===== config.mk =====
export PLATFORM = asap7
export DESIGN_NAME = mp_alu_seq
export DESIGN_NICKNAME = d
export VERILOG_FILES = /design/src/rtl/mp_alu_seq_pkg.sv /design/src/rtl/mp_alu_seq_alu.sv /design/src/rtl/mp_alu_seq.sv
export SDC_FILE = /design/constraint.sdc
export NUM_CORES = 1
export LEC_CHECK = 0
export BUFFER_PORTS_ARGS = -buffer_cell BUFx2_ASAP7_75t_R
export CORE_UTILIZATION = 50
export CORNER = WC
export DETAILED_ROUTE_END_ITERATION = 8
export GPL_ROUTABILITY_DRIVEN = 0
export PLACE_DENSITY = 0.71
export SKIP_CTS_REPAIR_TIMING = 1
export SLEW_MARGIN = 25
export SYNTH_ARGS = -nofsm -noshare
export SYNTH_HDL_FRONTEND = slang
export SYNTH_SLANG_ARGS = --single-unit

===== constraint.sdc =====
# times in ps, capacitances in fF
create_clock -name clk -period 2500 [get_ports clk]
set_input_delay 500 -clock clk [delete_from_list [all_inputs] [get_ports clk]]
set_output_delay 500 -clock clk [all_outputs]
set_load 2 [all_outputs]

===== src/rtl/mp_alu_seq_pkg.sv =====
// -----------------------------------------------------------------------------
// mp_alu_seq_pkg
//   Shared definitions for the multi-precision add/subtract sequencer and its
//   16-bit ALU: FSM state encodings, ALU control bit positions and ALU width.
// -----------------------------------------------------------------------------
package mp_alu_seq_pkg;

  // Datapath width of the shared ALU.
  localparam int ALU_W = 16;

  // Bit positions inside the 2-bit ALU control field.
  localparam int ALU_SIGN = 0;  // signed overflow detection enabled
  localparam int ALU_COMP = 1;  // complement operand b (subtract)

  // Sequencer FSM states.
  typedef enum logic [1:0] {
    ST_IDLE = 2'd0,
    ST_RUN  = 2'd1,
    ST_DONE = 2'd2
  } state_t;

endpackage : mp_alu_seq_pkg


===== src/rtl/mp_alu_seq_alu.sv =====
// -----------------------------------------------------------------------------
// ALU_16bits
//   Combinational 16-bit adder/subtractor shared by the wide-op sequencer.
//   s = a + (alu_ctrl[ALU_COMP] ? ~b : b) + c_pre
// Ports
//   a, b      in  16  operands
//   c_pre     in  1   carry in from the previous (less significant) word
//   alu_ctrl  in  2   {complement b, signed}
//   s         out 16  sum
//   c         out 1   carry out of bit 15
//   z         out 1   s == 0
//   n         out 1   s[15]
//   v         out 1   two's-complement overflow, only when the signed bit is set
// -----------------------------------------------------------------------------
module ALU_16bits
  import mp_alu_seq_pkg::*;
(
  input  logic [ALU_W-1:0] a,
  input  logic [ALU_W-1:0] b,
  input  logic             c_pre,
  input  logic [1:0]       alu_ctrl,
  output logic [ALU_W-1:0] s,
  output logic             c,
  output logic             z,
  output logic             n,
  output logic             v
);

  logic [ALU_W-1:0] b_eff_s;
  logic [ALU_W:0]   sum_s;

  // Add with optional operand complement and derive the flags.
  always_comb begin
    b_eff_s = b;
    sum_s   = {(ALU_W + 1){1'b0}};
    s       = {ALU_W{1'b0}};
    c       = 1'b0;
    z       = 1'b0;
    n       = 1'b0;
    v       = 1'b0;

    if (alu_ctrl[ALU_COMP]) begin
      b_eff_s = ~b;
    end else begin
      b_eff_s = b;
    end

    sum_s = {1'b0, a} + {1'b0, b_eff_s} + {{ALU_W{1'b0}}, c_pre};
    s     = sum_s[ALU_W-1:0];
    c     = sum_s[ALU_W];
    z     = (sum_s[ALU_W-1:0] == {ALU_W{1'b0}});
    n     = sum_s[ALU_W-1];

    // Overflow: both addends share a sign that differs from the result sign.
    if (alu_ctrl[ALU_SIGN]) begin
      v = (a[ALU_W-1] == b_eff_s[ALU_W-1]) && (sum_s[ALU_W-1] != a[ALU_W-1]);
    end else begin
      v = 1'b0;
    end
  end

endmodule : ALU_16bits


===== src/rtl/mp_alu_seq.sv =====
// -----------------------------------------------------------------------------
// mp_alu_seq
//   Multi-precision add/subtract sequencer. Accepts one WORDS x 16-bit
//   operation per request handshake, runs it through the shared 16-bit ALU one
//   word per cycle (least-significant word first, carry chained), and returns
//   the full result plus aggregate Z/C/N/V flags on a response handshake.
// Ports
//   clk, rst_n           clock, async active-low reset
//   req_valid/req_ready  request handshake (ready only while idle)
//   req_a, req_b         W-bit operands, W = 16*WORDS
//   req_sub              1: A + ~B + cin, 0: A + B + cin
//   req_signed           signed interpretation (ALU sign bit on MS word only)
//   req_cin              carry into word 0
//   rsp_valid/rsp_ready  response handshake
//   rsp_s                W-bit result
//   rsp_z/c/n/v          all-zero, MS-word carry, result sign, MS-word overflow
//   busy                 an operation is running or awaiting response pickup
// -----------------------------------------------------------------------------
module mp_alu_seq
  import mp_alu_seq_pkg::*;
#(
  parameter int WORDS = 4
) (
  input  logic                     clk,
  input  logic                     rst_n,
  input  logic                     req_valid,
  output logic                     req_ready,
  input  logic [ALU_W*WORDS-1:0]   req_a,
  input  logic [ALU_W*WORDS-1:0]   req_b,
  input  logic                     req_sub,
  input  logic                     req_signed,
  input  logic                     req_cin,
  output logic                     rsp_valid,
  input  logic                     rsp_ready,
  output logic [ALU_W*WORDS-1:0]   rsp_s,
  output logic                     rsp_z,
  output logic                     rsp_c,
  output logic                     rsp_n,
  output logic                     rsp_v,
  output logic                     busy
);

  localparam int W     = ALU_W * WORDS;
  localparam int IDX_W = $clog2(WORDS);
  localparam logic [IDX_W-1:0] LAST_IDX = IDX_W'(WORDS - 1);

  state_t           state_r;
  state_t           state_nx_s;
  logic [IDX_W-1:0] idx_r;
  logic [W-1:0]     a_r;
  logic [W-1:0]     b_r;
  logic             sub_r;
  logic             signed_r;
  logic             carry_r;
  logic             zacc_r;
  logic [W-1:0]     result_r;
  logic             rsp_z_r;
  logic             rsp_c_r;
  logic             rsp_n_r;
  logic             rsp_v_r;
  logic             req_ready_r;
  logic             rsp_valid_r;
  logic             busy_r;

  logic             last_s;
  logic [ALU_W-1:0] alu_a_s;
  logic [ALU_W-1:0] alu_b_s;
  logic [1:0]       alu_ctrl_s;
  logic [ALU_W-1:0] alu_s_s;
  logic             alu_c_s;
  logic             alu_z_s;
  logic             alu_n_s;
  logic             alu_v_s;

  // ALU operand selection: every input comes from registered state.
  always_comb begin
    last_s     = (idx_r == LAST_IDX);
    alu_a_s    = a_r[{idx_r, 4'b0000} +: ALU_W];
    alu_b_s    = b_r[{idx_r, 4'b0000} +: ALU_W];
    alu_ctrl_s = 2'b00;
    alu_ctrl_s[ALU_COMP] = sub_r;
    // Signed overflow only means something on the most-significant word.
    alu_ctrl_s[ALU_SIGN] = signed_r && last_s;
  end

  ALU_16bits u_alu (
    .a        (alu_a_s),
    .b        (alu_b_s),
    .c_pre    (carry_r),
    .alu_ctrl (alu_ctrl_s),
    .s        (alu_s_s),
    .c        (alu_c_s),
    .z        (alu_z_s),
    .n        (alu_n_s),
    .v        (alu_v_s)
  );

  // Next-state logic for the IDLE -> RUN -> DONE sequence.
  always_comb begin
    state_nx_s = state_r;
    case (state_r)
      ST_IDLE: begin
        if (req_valid) begin
          state_nx_s = ST_RUN;
        end else begin
          state_nx_s = ST_IDLE;
        end
      end
      ST_RUN: begin
        if (last_s) begin
          state_nx_s = ST_DONE;
        end else begin
          state_nx_s = ST_RUN;
        end
      end
      ST_DONE: begin
        if (rsp_ready) begin
          state_nx_s = ST_IDLE;
        end else begin
          state_nx_s = ST_DONE;
        end
      end
      default: begin
        state_nx_s = ST_IDLE;
      end
    endcase
  end

  // State register with handshake/status outputs registered from the next state.
  always_ff @(posedge clk or negedge rst_n) begin
    if (!rst_n) begin
      state_r     <= ST_IDLE;
      req_ready_r <= 1'b1;
      rsp_valid_r <= 1'b0;
      busy_r      <= 1'b0;
    end else begin
      state_r     <= state_nx_s;
      req_ready_r <= (state_nx_s == ST_IDLE);
      rsp_valid_r <= (state_nx_s == ST_DONE);
      busy_r      <= (state_nx_s == ST_RUN) || (state_nx_s == ST_DONE);
    end
  end

  // Operand latch on accept, per-word execution in RUN, flag capture on last word.
  always_ff @(posedge clk or negedge rst_n) begin
    if (!rst_n) begin
      idx_r    <= {IDX_W{1'b0}};
      a_r      <= {W{1'b0}};
      b_r      <= {W{1'b0}};
      sub_r    <= 1'b0;
      signed_r <= 1'b0;
      carry_r  <= 1'b0;
      zacc_r   <= 1'b0;
      result_r <= {W{1'b0}};
      rsp_z_r  <= 1'b0;
      rsp_c_r  <= 1'b0;
      rsp_n_r  <= 1'b0;
      rsp_v_r  <= 1'b0;
    end else begin
      case (state_r)
        ST_IDLE: begin
          if (req_valid) begin
            a_r      <= req_a;
            b_r      <= req_b;
            sub_r    <= req_sub;
            signed_r <= req_signed;
            carry_r  <= req_cin;
            idx_r    <= {IDX_W{1'b0}};
            zacc_r   <= 1'b1;
          end
        end
        ST_RUN: begin
          result_r[{idx_r, 4'b0000} +: ALU_W] <= alu_s_s;
          carry_r <= alu_c_s;
          zacc_r  <= zacc_r & alu_z_s;
          if (last_s) begin
            // idx stays at the last word; it is reloaded on the next accept.
            rsp_z_r <= zacc_r & alu_z_s;
            rsp_c_r <= alu_c_s;
            rsp_n_r <= alu_n_s;
            rsp_v_r <= alu_v_s;
          end else begin
            idx_r <= idx_r + 1'b1;
          end
        end
        ST_DONE: begin
          // Response held stable until the consumer takes it.
        end
        default: begin
          idx_r <= {IDX_W{1'b0}};
        end
      endcase
    end
  end

  assign req_ready = req_ready_r;
  assign rsp_valid = rsp_valid_r;
  assign busy      = busy_r;
  assign rsp_s     = result_r;
  assign rsp_z     = rsp_z_r;
  assign rsp_c     = rsp_c_r;
  assign rsp_n     = rsp_n_r;
  assign rsp_v     = rsp_v_r;

endmodule : mp_alu_seq


Word level (Yosys, flattened, before mapping):

Index checks and enable logic that the tools add are counted.

* register bits: 207
* bits in latches: 0
* RAM bits: 0
* ROM bits: 0
* bits of input ports: 135
* output and inout port bits: 71
* memories: 0

* add/subtract/negate cells: 4
* multiply operators: 0
* divide/modulo/power cells: 0
* $lt $le $gt $ge: 0
* equality and inequality tests: 9
* shift-type cells: 4
* mux-type cells: 14
* bitwise gates (word level): 3
* reductions and logical operators: 11

Operators with widths (number)
* indexed part select 64 x 7 -> 16 bit: 2
* bitwise mux 64 bit: 1
* variable shift 16 x 8 -> 64 bit, first input constant: 1
* indexed part select 16 x 8 -> 64 bit: 1
* adder 16 x 16 -> 17 bit: 1
* adder 17 x 1 -> 17 bit: 1
* logical NOT 16 bit: 1
* two-way mux 16 bit: 1
* NOT 16 bit: 1
* one-hot mux 2 bit (3 select lines): 2
* two-way mux 2 bit: 4
* negator 6 -> 8 bit: 1
* == test 2 bit, second input constant: 3
* AND reduction 2 bit: 3
* == test 2 x 1 -> 1 bit, second input constant: 2
* logical NOT 2 bit: 2
* two-way mux 1 bit: 4
* inequality test 2 bit, second input constant: 2
* one-hot mux 1 bit (2 select lines): 2
* AND reduction 3 bit: 1
* adder 2 x 1 -> 2 bit, second input constant: 1
* logical AND 1 bit: 2
* nonzero test 2 bit: 1
* AND 1 bit: 1
* other kinds (4): 4

Logic depth before layout (Yosys ltp):

Gate-level depths: netlist of run 1.

* word-level depth: 8
* mapped depth: 19
* gate-level depth less buffers: 15

Modules after synthesis:

From an unflattened synthesis of run 1, not the netlist that was laid out.

* cells, all modules: 1227
* area, all modules: 169.288 um2

By module, submodules not included
* mp_alu_seq: times used 1, cells an instance 1004, area each 144.721 um2, sequential area each 78.090 um2
* ALU_16bits: times used 1, cells an instance 223, area each 24.567 um2, sequential area each 0.000 um2

Worst setup path before layout of run 1:

Ideal clock, no wire load.

* kind: register to register
* start point: register idx_r[0]
* end point: register zacc_r
* library setup time: 34.6 ps
* arrival time: 972.2 ps
* path slack: 1493.2 ps
* stages on the path, launching flop included: 20
* period minus slack after synthesis: 1006.8 ps
* cells stage by stage: DFFASRHQNx1 > BUFx2 > BUFx3 > BUFx3 > BUFx2 > NAND2x1 > OA211x2 > AO21x1 > XNOR2x2 > FAx1 > INVx1 > AO32x1 > AO33x2 > AO221x1 > NAND2x1 > XNOR2x2 > OR4x1 > OR5x1 > NOR3x1 > AO22x2

* longest elaborated chain between the ends: 8
* elaborated cells on any way between the ends: 9
* those cells by class: 2 x add/sub; 2 x shift; 2 x mux; 2 x bitwise; 1 x reduce/logical

RTL lines
* start: declaration: RTL line mp_alu_seq.sv:49 `logic [IDX_W-1:0] idx_r;`
* start signal: assignment: RTL line mp_alu_seq.sv:147 `idx_r <= {IDX_W{1'b0}};`
* start signal: assignment: RTL line mp_alu_seq.sv:168 `idx_r <= {IDX_W{1'b0}};`
* start signal: assignment: RTL line mp_alu_seq.sv:183 `idx_r <= idx_r + 1'b1;`
* indexed part select 64 x 7 -> 16 bit: RTL line mp_alu_seq.sv:79 `alu_b_s = b_r[{idx_r, 4'b0000} +: ALU_W];`
* NOT 16 bit: RTL line mp_alu_seq_alu.sv:43 `b_eff_s = ~b;`
* two-way mux 16 bit: RTL line mp_alu_seq_alu.sv:42 `if (alu_ctrl[ALU_COMP]) begin`
* adder 16 x 16 -> 17 bit (*): RTL line mp_alu_seq_alu.sv:48 `sum_s = {1'b0, a} + {1'b0, b_eff_s} + {{ALU_W{1'b0}}, c_pre};`
* adder 17 x 1 -> 17 bit (*): RTL line mp_alu_seq_alu.sv:48
* logical NOT 16 bit (*): RTL line mp_alu_seq_alu.sv:51 `z = (sum_s[ALU_W-1:0] == {ALU_W{1'b0}});`
* AND 1 bit (*): RTL line mp_alu_seq.sv:175 `zacc_r <= zacc_r & alu_z_s;`
* one-hot mux 1 bit (2 select lines) (*): RTL line mp_alu_seq.sv:160 `case (state_r)`
* end signal: assignment: RTL line mp_alu_seq.sv:175
* end: declaration: RTL line mp_alu_seq.sv:55 `logic zacc_r;`

Every way passes the cells marked *; elsewhere a longest branch is shown, timed or not.
A chain may end at the register's enable or synchronous reset.

Final worst setup path of run 1:

* start point: register idx_r[1]
* end point: register rsp_z_r (netlist: rsp_z)

* longest elaborated chain between the ends: 7
* elaborated cells on any way between the ends: 10
* those cells by class: 2 x add/sub; 1 x eq/ne; 2 x shift; 1 x mux; 2 x bitwise; 2 x reduce/logical

RTL lines
* indexed part select 64 x 7 -> 16 bit: RTL line mp_alu_seq.sv:79
* NOT 16 bit: RTL line mp_alu_seq_alu.sv:43
* two-way mux 16 bit: RTL line mp_alu_seq_alu.sv:42
* adder 16 x 16 -> 17 bit: RTL line mp_alu_seq_alu.sv:48
* adder 17 x 1 -> 17 bit: RTL line mp_alu_seq_alu.sv:48
* logical NOT 16 bit: RTL line mp_alu_seq_alu.sv:51
* AND 1 bit: RTL line mp_alu_seq.sv:178 `rsp_z_r <= zacc_r & alu_z_s;`
* end signal: assignment: RTL line mp_alu_seq.sv:178
* end: declaration: RTL line mp_alu_seq.sv:57 `logic rsp_z_r;`

Several ways; a longest one is shown, not always the timed one.

==> results of run 1 <==
sequential cells by signal, summed over array words and instances, names as in the netlist:
register and cells:
sub_r 1, signed_r 1, a_r 64, rsp_c 1, b_r 64, req_ready 1
rsp_valid 1, rsp_v 1, busy 1, idx_r 2, carry_r 1, rsp_s 64
rsp_n 1, state_r 1, rsp_z 1, zacc_r 1
worst paths after layout:
path,from,endpoint,depth (start not counted)
min in group asynchronous,rst_n,busy,1
setup / recovery,idx_r[1],rsp_z,15
max in group asynchronous,rst_n,b_r[60],7
hold / removal,rsp_s[63],rsp_s[63],1
hold reg to reg,rsp_s[63],rsp_s[63],1
setup reg to reg,idx_r[1],rsp_z,15
metrics by stage:
stage          std cells  hold slack (ps)  util, %  cell area [µm²]
2_1_floorplan       1458             81.4        -              195
3_3_place_gp        1737             86.4     56.7              209
3_5_place_dp        1741             85.9     57.0              210
4_1_cts             1783             85.9     58.8              217
5_1_grt             1795             87.6     59.6              220
6_report            1795             85.3     59.6              220
cell type report:
cell class | instances | share of cell area (%)
clock buffers | 40 | 2.85
clock inverters | 2 | 0.186
inverters | 105 | 2.14
multi-input cells | 859 | 44.0
flip-flops and latches | 206 | 35.5
well taps | 142 | 1.88
tie cells | 206 | 4.10
repair buffers | 235 | 9.28
Yosys cell counts, types with 11 or more instances:
cell / number / share of area [%]
AOI211x1: 37 / 3.5
INVx1: 103 / 2.4
AO22x1: 11 / 0.78
AO211x2: 58 / 7.3
NOR2x1: 81 / 3.8
XNOR2x2: 28 / 2.4
NAND2x1: 142 / 6.7
OR2x2: 14 / 0.66
AND2x2: 104 / 4.9
OR3x1: 14 / 0.66
BUFx3: 15 / 0.71
AOI21x1: 14 / 0.88
AO21x1: 121 / 5.7
OA211x2: 37 / 2.3
AO221x1: 12 / 0.94
DFFASRHQNx1: 206 / 42
OA21x2: 115 / 6.3
BUFx2: 63 / 2.5
logic make-up after synthesis:
logic type / count (synthesis) / share of synthesized area, %
fa+ha+maj: 9 / 0.713
xor+xnor: 35 / 3.03
flops: 206 / 42.0
simple gates: 381 / 18.3
compound gates: 434 / 30.0
buf+inv: 187 / 5.96
other cells: 1 / 0.0235
cell usage in the layout (no fill, tap or decap), drive strengths merged, types with 3 or more instances in the layout:
| master | n |
|---|---|
| OAI21 | 7 |
| AO22 | 13 |
| AOI21 | 14 |
| OA21 | 115 |
| BUF | 275 |
| AOI211 | 37 |
| AND2 | 104 |
| DFFASRHQN | 206 |
| OAI22 | 3 |
| OR5 | 4 |
| XOR2 | 5 |
| NOR3 | 4 |
| MAJ | 7 |
| NAND2 | 142 |
| AND4 | 3 |
| AND3 | 4 |
| AOI22 | 7 |
| NOR2 | 81 |
| AO211 | 58 |
| OA211 | 37 |
| TIEHI | 206 |
| OR2 | 14 |
| XNOR2 | 30 |
| AO221 | 12 |
| OR4 | 5 |
| AO32 | 4 |
| OR3 | 14 |
| AND5 | 4 |
| AO21 | 121 |
| INV | 106 |
| OA31 | 3 |
per-layer routing:
metal	up-vias	GRT usage, %	wire [µm]
M5	0	2.18	115
M1	4845	-	-
M3	771	18.2	1720
M6	0	0	0
M4	115	3.08	445
M2	7083	27.4	1640
M7	-	0	0
critical path: cells and delay by family, from the launching register on:
| family | cells | cell delay (ps) |
|---|---|---|
| compound gates | 6 | 316 |
| xor+xnor | 2 | 109 |
| fa+ha+maj | 1 | 56 |
| buf+inv | 2 | 97 |
| flops | 1 | 176 |
| simple gates | 4 | 186 |
==> run_results.csv, run 1 <==
group,metric,value,unit
outcome,status,"completed",
grt,grt.overflow.total,0,
timing,setup_viol,0,
layout,final_nets,1776,
placed_design,dp_hpwl,2.96,mm
worst_setup_path,arrival,1089,ps
detailed_routing,routed_wl,3.92,mm
synth,synthArstFlopShare,100,%
cts,cts_root_buf,"BUFx4",
timing,drv_slew,0,
synth,synth_flop_cell,"DFFASRHQNx1",
worst_setup_path,crit_chain,"INVx3, OA211x2, AO21x1, XNOR2x2, FAx1, INVx1, AO32x1, AO33x2, AO221x1, NAND2x1, XNOR2x2, OR4x1, OR5x1, NOR3x1, AO22x2",
detailed_routing,drc,0,
worst_setup_path,r2r_slack,1522,ps
grt,grt_pass1_wl,6.10,mm
cts,tritoncts,"built",
timing,timing_hold_violations_final,0,
synth,ys_warn_count,1,
die,coreArea,369,µm²
timing,fin_setup_tns,0,ps
flow_run,drv_cap,0,
synth,ys_seq_elements,206,
die,dieWidth,21.3,µm
timing,slew_headroom,22.0,%
layout,register_area,78.1,µm²
layout,area_delta_synth_final,18.2,%
timing,layout_setup_ws,1522,ps
worst_setup_path,cp_data_required_time,2611,ps
detailed_routing,first_pass_iters,4,
cts,cts_sinks,206,
die,start_util,50.5,%
cts,clock_latency,146,ps
worst_setup_path,critPathCaptureType,"flip-flop",
timing,timing.final.crit_period,978,ps
layout,diodes,0,
synth,syn_area_per_cell,0.148,µm²
synth,syn-cell-area,186,µm²
detailed_routing,post_drt_wl_per_cell,2.18,µm
layout,drive_above_1_share,39.6,%
layout,n_fill_cell,1914,
worst_setup_path,crit_slowest_cell,"DFFASRHQNx1",
detailed_routing,postRouteAntennaNets,0,
grt,grt_max_degree,91,
grt,track_usage,10.2,%
die,dieHeight,21.3,µm
timing,fmax,1.02,GHz
cts,cts_buffers,26,
worst_setup_path,path_class,"reg -> reg",
synth,ys_seq_area_share,42.0,%
layout,multi_input_area,96.8,µm²
detailed_routing,first_iter_violations,356,
die,dieArea,453,µm²
placed_design,dp_slack,1407,ps
detailed_routing,vias,12800,
timing,finClkSkew,10.5,ps
worst_setup_path,cp_common_cell,"XNOR2x2",
synth,yosysUniqueCellTypes,42,
grt,grt_pass1_vias,11500,
detailed_routing,viasPerCell,7.14,
die,top_level_ports,206,
min_path,hp-class,"reg -> reg",
die,rows,71,
timing,finalCritPeriodShare,39.1,%
cts,path_clk_slew,24,ps
worst_setup_path,start_kind,"flip-flop",
cts,htree_levels,1,
synth,syn-instance-count,1253,
timing,worstMarginPinSlew,250,ps
cts,clockBufferDepth,3,
worst_setup_path,critPathMaxStageDelay,176,ps
timing,rsz0062_at_grt,"false",
placed_design,io_buffers,205,
worst_setup_path,cp_max_fo,18,
Power of run 1 is left out: the tool's default activity adds up to more than one toggle a clock period on the data nets, which glitch-free logic cannot reach.
==> run 2: changes to the inputs <==
--- a/config.mk
+++ b/config.mk
@@ -5,6 +5,7 @@
 export SDC_FILE = /design/constraint.sdc
 export NUM_CORES = 1
 export LEC_CHECK = 0
+export ABC_AREA = 1
 export BUFFER_PORTS_ARGS = -buffer_cell BUFx2_ASAP7_75t_R
 export CORE_UTILIZATION = 50
 export CORNER = WC
==> constraint.sdc (replaced) <==
# times in ps, capacitances in fF
create_clock -name clk -period 910 [get_ports clk]
set_input_delay 182 -clock clk [delete_from_list [all_inputs] [get_ports clk]]
set_output_delay 182 -clock clk [all_outputs]
set_load 2 [all_outputs]
==> run 2 against run 1 <==
Critical path depth is 3 higher. Area after synthesis is 0.52% higher. Utilization is 0.72 points lower. Non-clock buffer count is 3 lower. Setup slack worse by 1500 ps. Synthesized cell count is 12% higher. Clock skew is 2.0 ps higher. Worst hold slack worse by 40 ps. Sequential share of layout area is 0.33 points higher. Wire length is 6.8% higher. Critical endpoint unchanged.
==> run_results.csv, run 2 <==
group,metric,value,unit
outcome,status,"completed",
layout,finalNonFillerCells,1946,
die,start_util,50.6,%
die,rows,71,
cts,path_clk_slew,23,ps
timing,timing_hold_violations_final,0,
detailed_routing,postRouteAntennaNets,0,
synth,yosysMostFrequentCell,"NOR2x1",
cts,htree_levels,1,
layout,area_delta_synth_final,16.5,%
layout,final_cell_area,218,µm²
worst_setup_path,reg2reg_depth,18,
placed_design,dp_cells,1905,
detailed_routing,wl_m3,2.00,mm
synth,syn-instance-count,1398,
timing,finalCritPeriodShare,94.5,%
layout,final_cell_mix,"NOR2x1, BUFx2, DFFASRHQNx1, TIEHIx1, INVx1",
worst_setup_path,critPathCaptureType,"flip-flop",
grt,grt_max_degree,79,
layout,diodes,0,
synth,netlist_top_cells_count,"NOR2x1, DFFASRHQNx1, INVx1",
placed_design,dp_hpwl,3.32,mm
cts,clock_latency,147,ps
timing,drv_slew,0,
synth,yosys-top-cells-area,"DFFASRHQNx1, NOR2x1, AO21x1",
timing,timing.final.crit_period,860,ps
detailed_routing,dr_wl_m4,454,µm
synth,yosysTopAreaCell,"DFFASRHQNx1",
detailed_routing,vias,13200,
layout,final_common_cell,"NOR2x1",
cts,cts_buffers,26,
die,dieWidth,21.3,µm
timing,setup_viol,0,
synth,yosysUniqueCellTypes,36,
detailed_routing,top_layer_used,"M5",
detailed_routing,drc,0,
flow_run,drv_cap,0,
detailed_routing,viasPerCell,6.80,
synth,syn-cell-area,187,µm²
timing,slew_headroom,30.5,%
timing,fin_setup_tns,0,ps
detailed_routing,routed_wl,4.19,mm
layout,drive_above_1_share,20.5,%
worst_setup_path,arrival,968,ps
synth,ys_warn_count,1,
die,top_level_ports,206,
detailed_routing,m2Wirelength,1.61,mm
timing,finClkSkew,12.5,ps
grt,grt.overflow.total,0,
timing,worstMarginPinSlew,222,ps
synth,ys_seq_elements,206,
cts,cts_sinks,206,
detailed_routing,first_pass_iters,6,
detailed_routing,post_drt_wl_per_cell,2.15,µm
synth,synth_flop_cell,"DFFASRHQNx1",
die,dieHeight,21.3,µm
worst_setup_path,cp_max_fo,19,
cts,clockBufferDepth,3,
synth,ys_seq_area_share,41.8,%
cts,tritoncts,"built",
die,coreArea,370,µm²
min_path,hp-class,"in -> async",
worst_setup_path,cp_data_required_time,1017,ps
placed_design,placed_area,211,µm²
detailed_routing,first_iter_violations,333,
cts,cts_root_buf,"BUFx4",
die,dieArea,455,µm²
grt,track_usage,11.2,%
worst_setup_path,start_kind,"flip-flop",
layout,final_nets,1928,
synth,synth_top_area_share,41.8,%
grt,grt_pass1_vias,12100,
synth,synthArstFlopShare,100,%
grt,grt_pass1_wl,6.57,mm
worst_setup_path,r2r_slack,50,ps
timing,fmax,1.16,GHz
worst_setup_path,path_class,"reg -> reg",
synth,syn_area_per_cell,0.134,µm²
timing,rsz0062_at_grt,"false",
placed_design,io_buffers,205,
run 2: cell types whose count changed after synthesis, moves of 74 or more:
cell,delta
NOR2x1,+189
AOI21x1,+83
OA21x2,-74
OAI21x1,+86
INVx1,+90
AND2x2,-92
run 2: cells by family (layout without fill, tap and decap cells):
logic type / count (synthesis) / after routing / synth area share (%)
buf+inv: 272 / 473 / 8.39
fa+ha+maj: 2 / 2 / 0.218
flops: 206 / 206 / 41.8
compound gates: 425 / 425 / 24.2
xor+xnor: 11 / 11 / 0.943
other cells: 1 / 206 / 0.0234
simple gates: 481 / 481 / 24.5
run 2: layout make-up:
type,instances,area [µm²]
Inverter,200,8.89
Multi-Input combinational cell,919,93.2
Timing Repair Buffer,232,17.7
Sequential cell,206,78.1
Tap cell,142,4.14
Fill cell,2079,152
Tie cell,206,9.01
Clock buffer,41,6.74
run 2: worst max-delay path, stage by stage, from the launching register on:
cell and delay [ps]:
DFFASRHQNx1 117, BUFx5 75, NAND2x2 64, OA22x2 49, NAND2x1 17, XOR2x2 44
FAx1 62, INVx1 35, NAND3x1 36, AOI21x1 24, AOI21x1 41, INVx1 43
OAI21x1 35, AOI21x1 21, XOR2x2 69, NAND3x1 23, NOR2x1 20, NAND2x1 22
OAI21x1 20
run 2: layer usage:
metal  global-route usage, %  vias to the layer above
M7                         0                        -
M6                         0                        0
M5                      2.29                        0
M4                      2.62                      120
M3                      21.8                      859
M2                      28.2                     7212
M1                         -                     5041
run 2: final timing paths:
path,from,endpoint
max in group asynchronous,rst_n,b_r[14]
min reg2reg,rsp_s[63],rsp_s[63]
min in group clk,req_signed,signed_r
min,rst_n,busy
max reg2reg,idx_r[0],rsp_z
max,idx_r[0],rsp_z
run 2: per-stage QoR:
| stage | util (%) | worst slack, ps | hold WS (ps) |
|---|---|---|---|
| 5_1_grt | 58.9 | 18.8 | 35.5 |
| 2_1_floorplan | - | 76.8 | 79.8 |
| 3_5_place_dp | 57.1 | 52.6 | 84.3 |
| 3_3_place_gp | 57.0 | 63.6 | 83.4 |
| 4_1_cts | 58.9 | 49.8 | 50.5 |
| 6_report | 58.9 | 49.8 | 45.2 |
Power of run 2 is left out for the same reason.
==> run 3: changes to the inputs <==
--- a/config.mk
+++ b/config.mk
@@ -7,6 +7,7 @@
 export LEC_CHECK = 0
 export ABC_AREA = 1
 export BUFFER_PORTS_ARGS = -buffer_cell BUFx2_ASAP7_75t_R
+export CORE_ASPECT_RATIO = 0.9
 export CORE_UTILIZATION = 50
 export CORNER = WC
 export DETAILED_ROUTE_END_ITERATION = 8
==> run 3 against run 2 <==
Worst hold slack better by 7.9 ps. Fmax fell by 1.2%. Wire length rose by 1.1%. First-iteration DRC count is 25% higher. Critical endpoint unchanged.
==> run_results.csv, run 3 (synthesis results as in run 2) <==
group,metric,value,unit
layout,multi_input_area,93.2,µm²
layout,final_cell_area,217,µm²
timing,finalCritPeriodShare,95.6,%
timing,drv_slew,0,
grt,grt_pass1_vias,12200,
placed_design,dp_hpwl,3.34,mm
detailed_routing,post_drt_wl_per_cell,2.18,µm
detailed_routing,routed_wl,4.23,mm
layout,n_fill_cell,1988,
detailed_routing,m2Wirelength,1.61,mm
cts,cts_sinks,206,
layout,area_delta_synth_final,16.1,%
layout,final_common_cell,"NOR2x1",
timing,layout_setup_ws,39.7,ps
grt,grt_pass1_wl,6.52,mm
die,dieHeight,20.3,µm
layout,final_nets,1926,
worst_setup_path,path_class,"reg -> reg",
cts,cts_root_buf,"BUFx4",
layout,final_cell_mix,"NOR2x1, BUFx2, DFFASRHQNx1, TIEHIx1, INVx1",
grt,track_usage,11.2,%
worst_setup_path,cp_data_required_time,1012,ps
detailed_routing,top_layer_used,"M5",
die,dieWidth,22.4,µm
cts,path_clk_slew,23,ps
grt,grt_max_degree,81,
worst_setup_path,cp_common_cell,"OAI21x1",
detailed_routing,first_pass_iters,4,
flow_run,drv_cap,0,
detailed_routing,drc,0,
min_path,hp-class,"in -> async",
layout,diodes,0,
worst_setup_path,r2r_slack,40,ps
worst_setup_path,r2r-end,"rsp_z",
detailed_routing,dr_wl_m4,485,µm
worst_setup_path,start_kind,"flip-flop",
worst_setup_path,critPathMaxStageDelay,113,ps
worst_setup_path,critPathCaptureType,"flip-flop",
cts,clock_latency,148,ps
placed_design,dp_slack,58.2,ps
detailed_routing,wl_m3,1.96,mm
worst_setup_path,cp_max_fo,48,
die,coreArea,368,µm²
detailed_routing,viasPerCell,6.93,
layout,drive_above_1_share,20.6,%
timing,setup_viol,0,
grt,grt.overflow.total,0,
cts,cts_buffers,27,
detailed_routing,postRouteAntennaNets,0,
timing,worstMarginPinSlew,227,ps
worst_setup_path,reg2reg_depth,18,
timing,rsz0062_at_grt,"false",
outcome,status,"completed",
layout,register_area,78.1,µm²
detailed_routing,vias,13400,
timing,slew_headroom,29.0,%
placed_design,placed_area,210,µm²
timing,fmax,1.15,GHz
timing,finClkSkew,13.9,ps
timing,timing.final.crit_period,870,ps
cts,htree_levels,1,
worst_setup_path,worstReg2RegStart,"idx_r[0]",
placed_design,io_buffers,205,
cts,clockBufferDepth,3,
cts,tritoncts,"built",
die,dieArea,455,µm²
worst_setup_path,startpoint,"idx_r[0]",
detailed_routing,first_iter_violations,415,
die,rows,67,
worst_setup_path,crit_chain,"BUFx5, BUFx6f, NOR2x1, INVx1, AOI21x1, OAI21x1, AOI21x1, NOR2x2, NAND2x2, OAI21x1, AOI21x1, INVx1, OAI21x1, NAND2x1, NAND3x1, NOR2x1, NAND2x1, OAI21x1",
die,top_level_ports,206,
die,start_util,50.8,%
worst_setup_path,arrival,973,ps
worst_setup_path,crit_slowest_cell,"DFFASRHQNx1",
timing,timing_hold_violations_final,0,
timing,fin_setup_tns,0,ps
[run 3: layout make-up]
type / instances / area share, %
Tap cell: 134 / 1.80
Sequential cell: 206 / 36.0
Clock buffer: 43 / 2.98
Inverter: 200 / 4.10
Multi-Input combinational cell: 919 / 42.9
Timing Repair Buffer: 229 / 7.98
Clock inverter: 3 / 0.101
Tie cell: 206 / 4.15
[run 3: critical path, delay by kind of cell, from the launching register on]
family          cells  cell delay [ps]
flops               1              113
simple gates        7              227
buf+inv             4              219
compound gates      7              228
[run 3: worst max path at each step]
| stage | end | slack, ps | depth (start not counted) |
|---|---|---|---|
| floorplan | rsp_z | 77 | 21 |
| global placement | rsp_z | 69 | 19 |
| detailed placement | rsp_z | 58 | 19 |
| CTS | rsp_z | 45 | 19 |
| global route | rsp_z | 10 | 19 |
| finish | rsp_z | 40 | 18 |
[run 3: through the flow]
| step | util [%] | instances | hold slack (ps) |
|---|---|---|---|
| 6_report | 59.0 | 1940 | 53.1 |
| 5_1_grt | 59.0 | 1940 | 44.5 |
| 4_1_cts | 59.0 | 1940 | 56.7 |
| 3_5_place_dp | 57.1 | 1894 | 83.5 |
| 3_3_place_gp | 57.1 | 1894 | 83.5 |
| 2_1_floorplan | - | 1603 | 79.8 |
[run 3: layer usage]
layer / vias up / track usage (%)
M1: 5041 / -
M2: 7356 / 27.9
M3: 890 / 21.3
M4: 157 / 3.30
M5: 0 / 2.62
M6: 0 / 0
M7: - / 0
Power of run 3 is left out for the same reason.
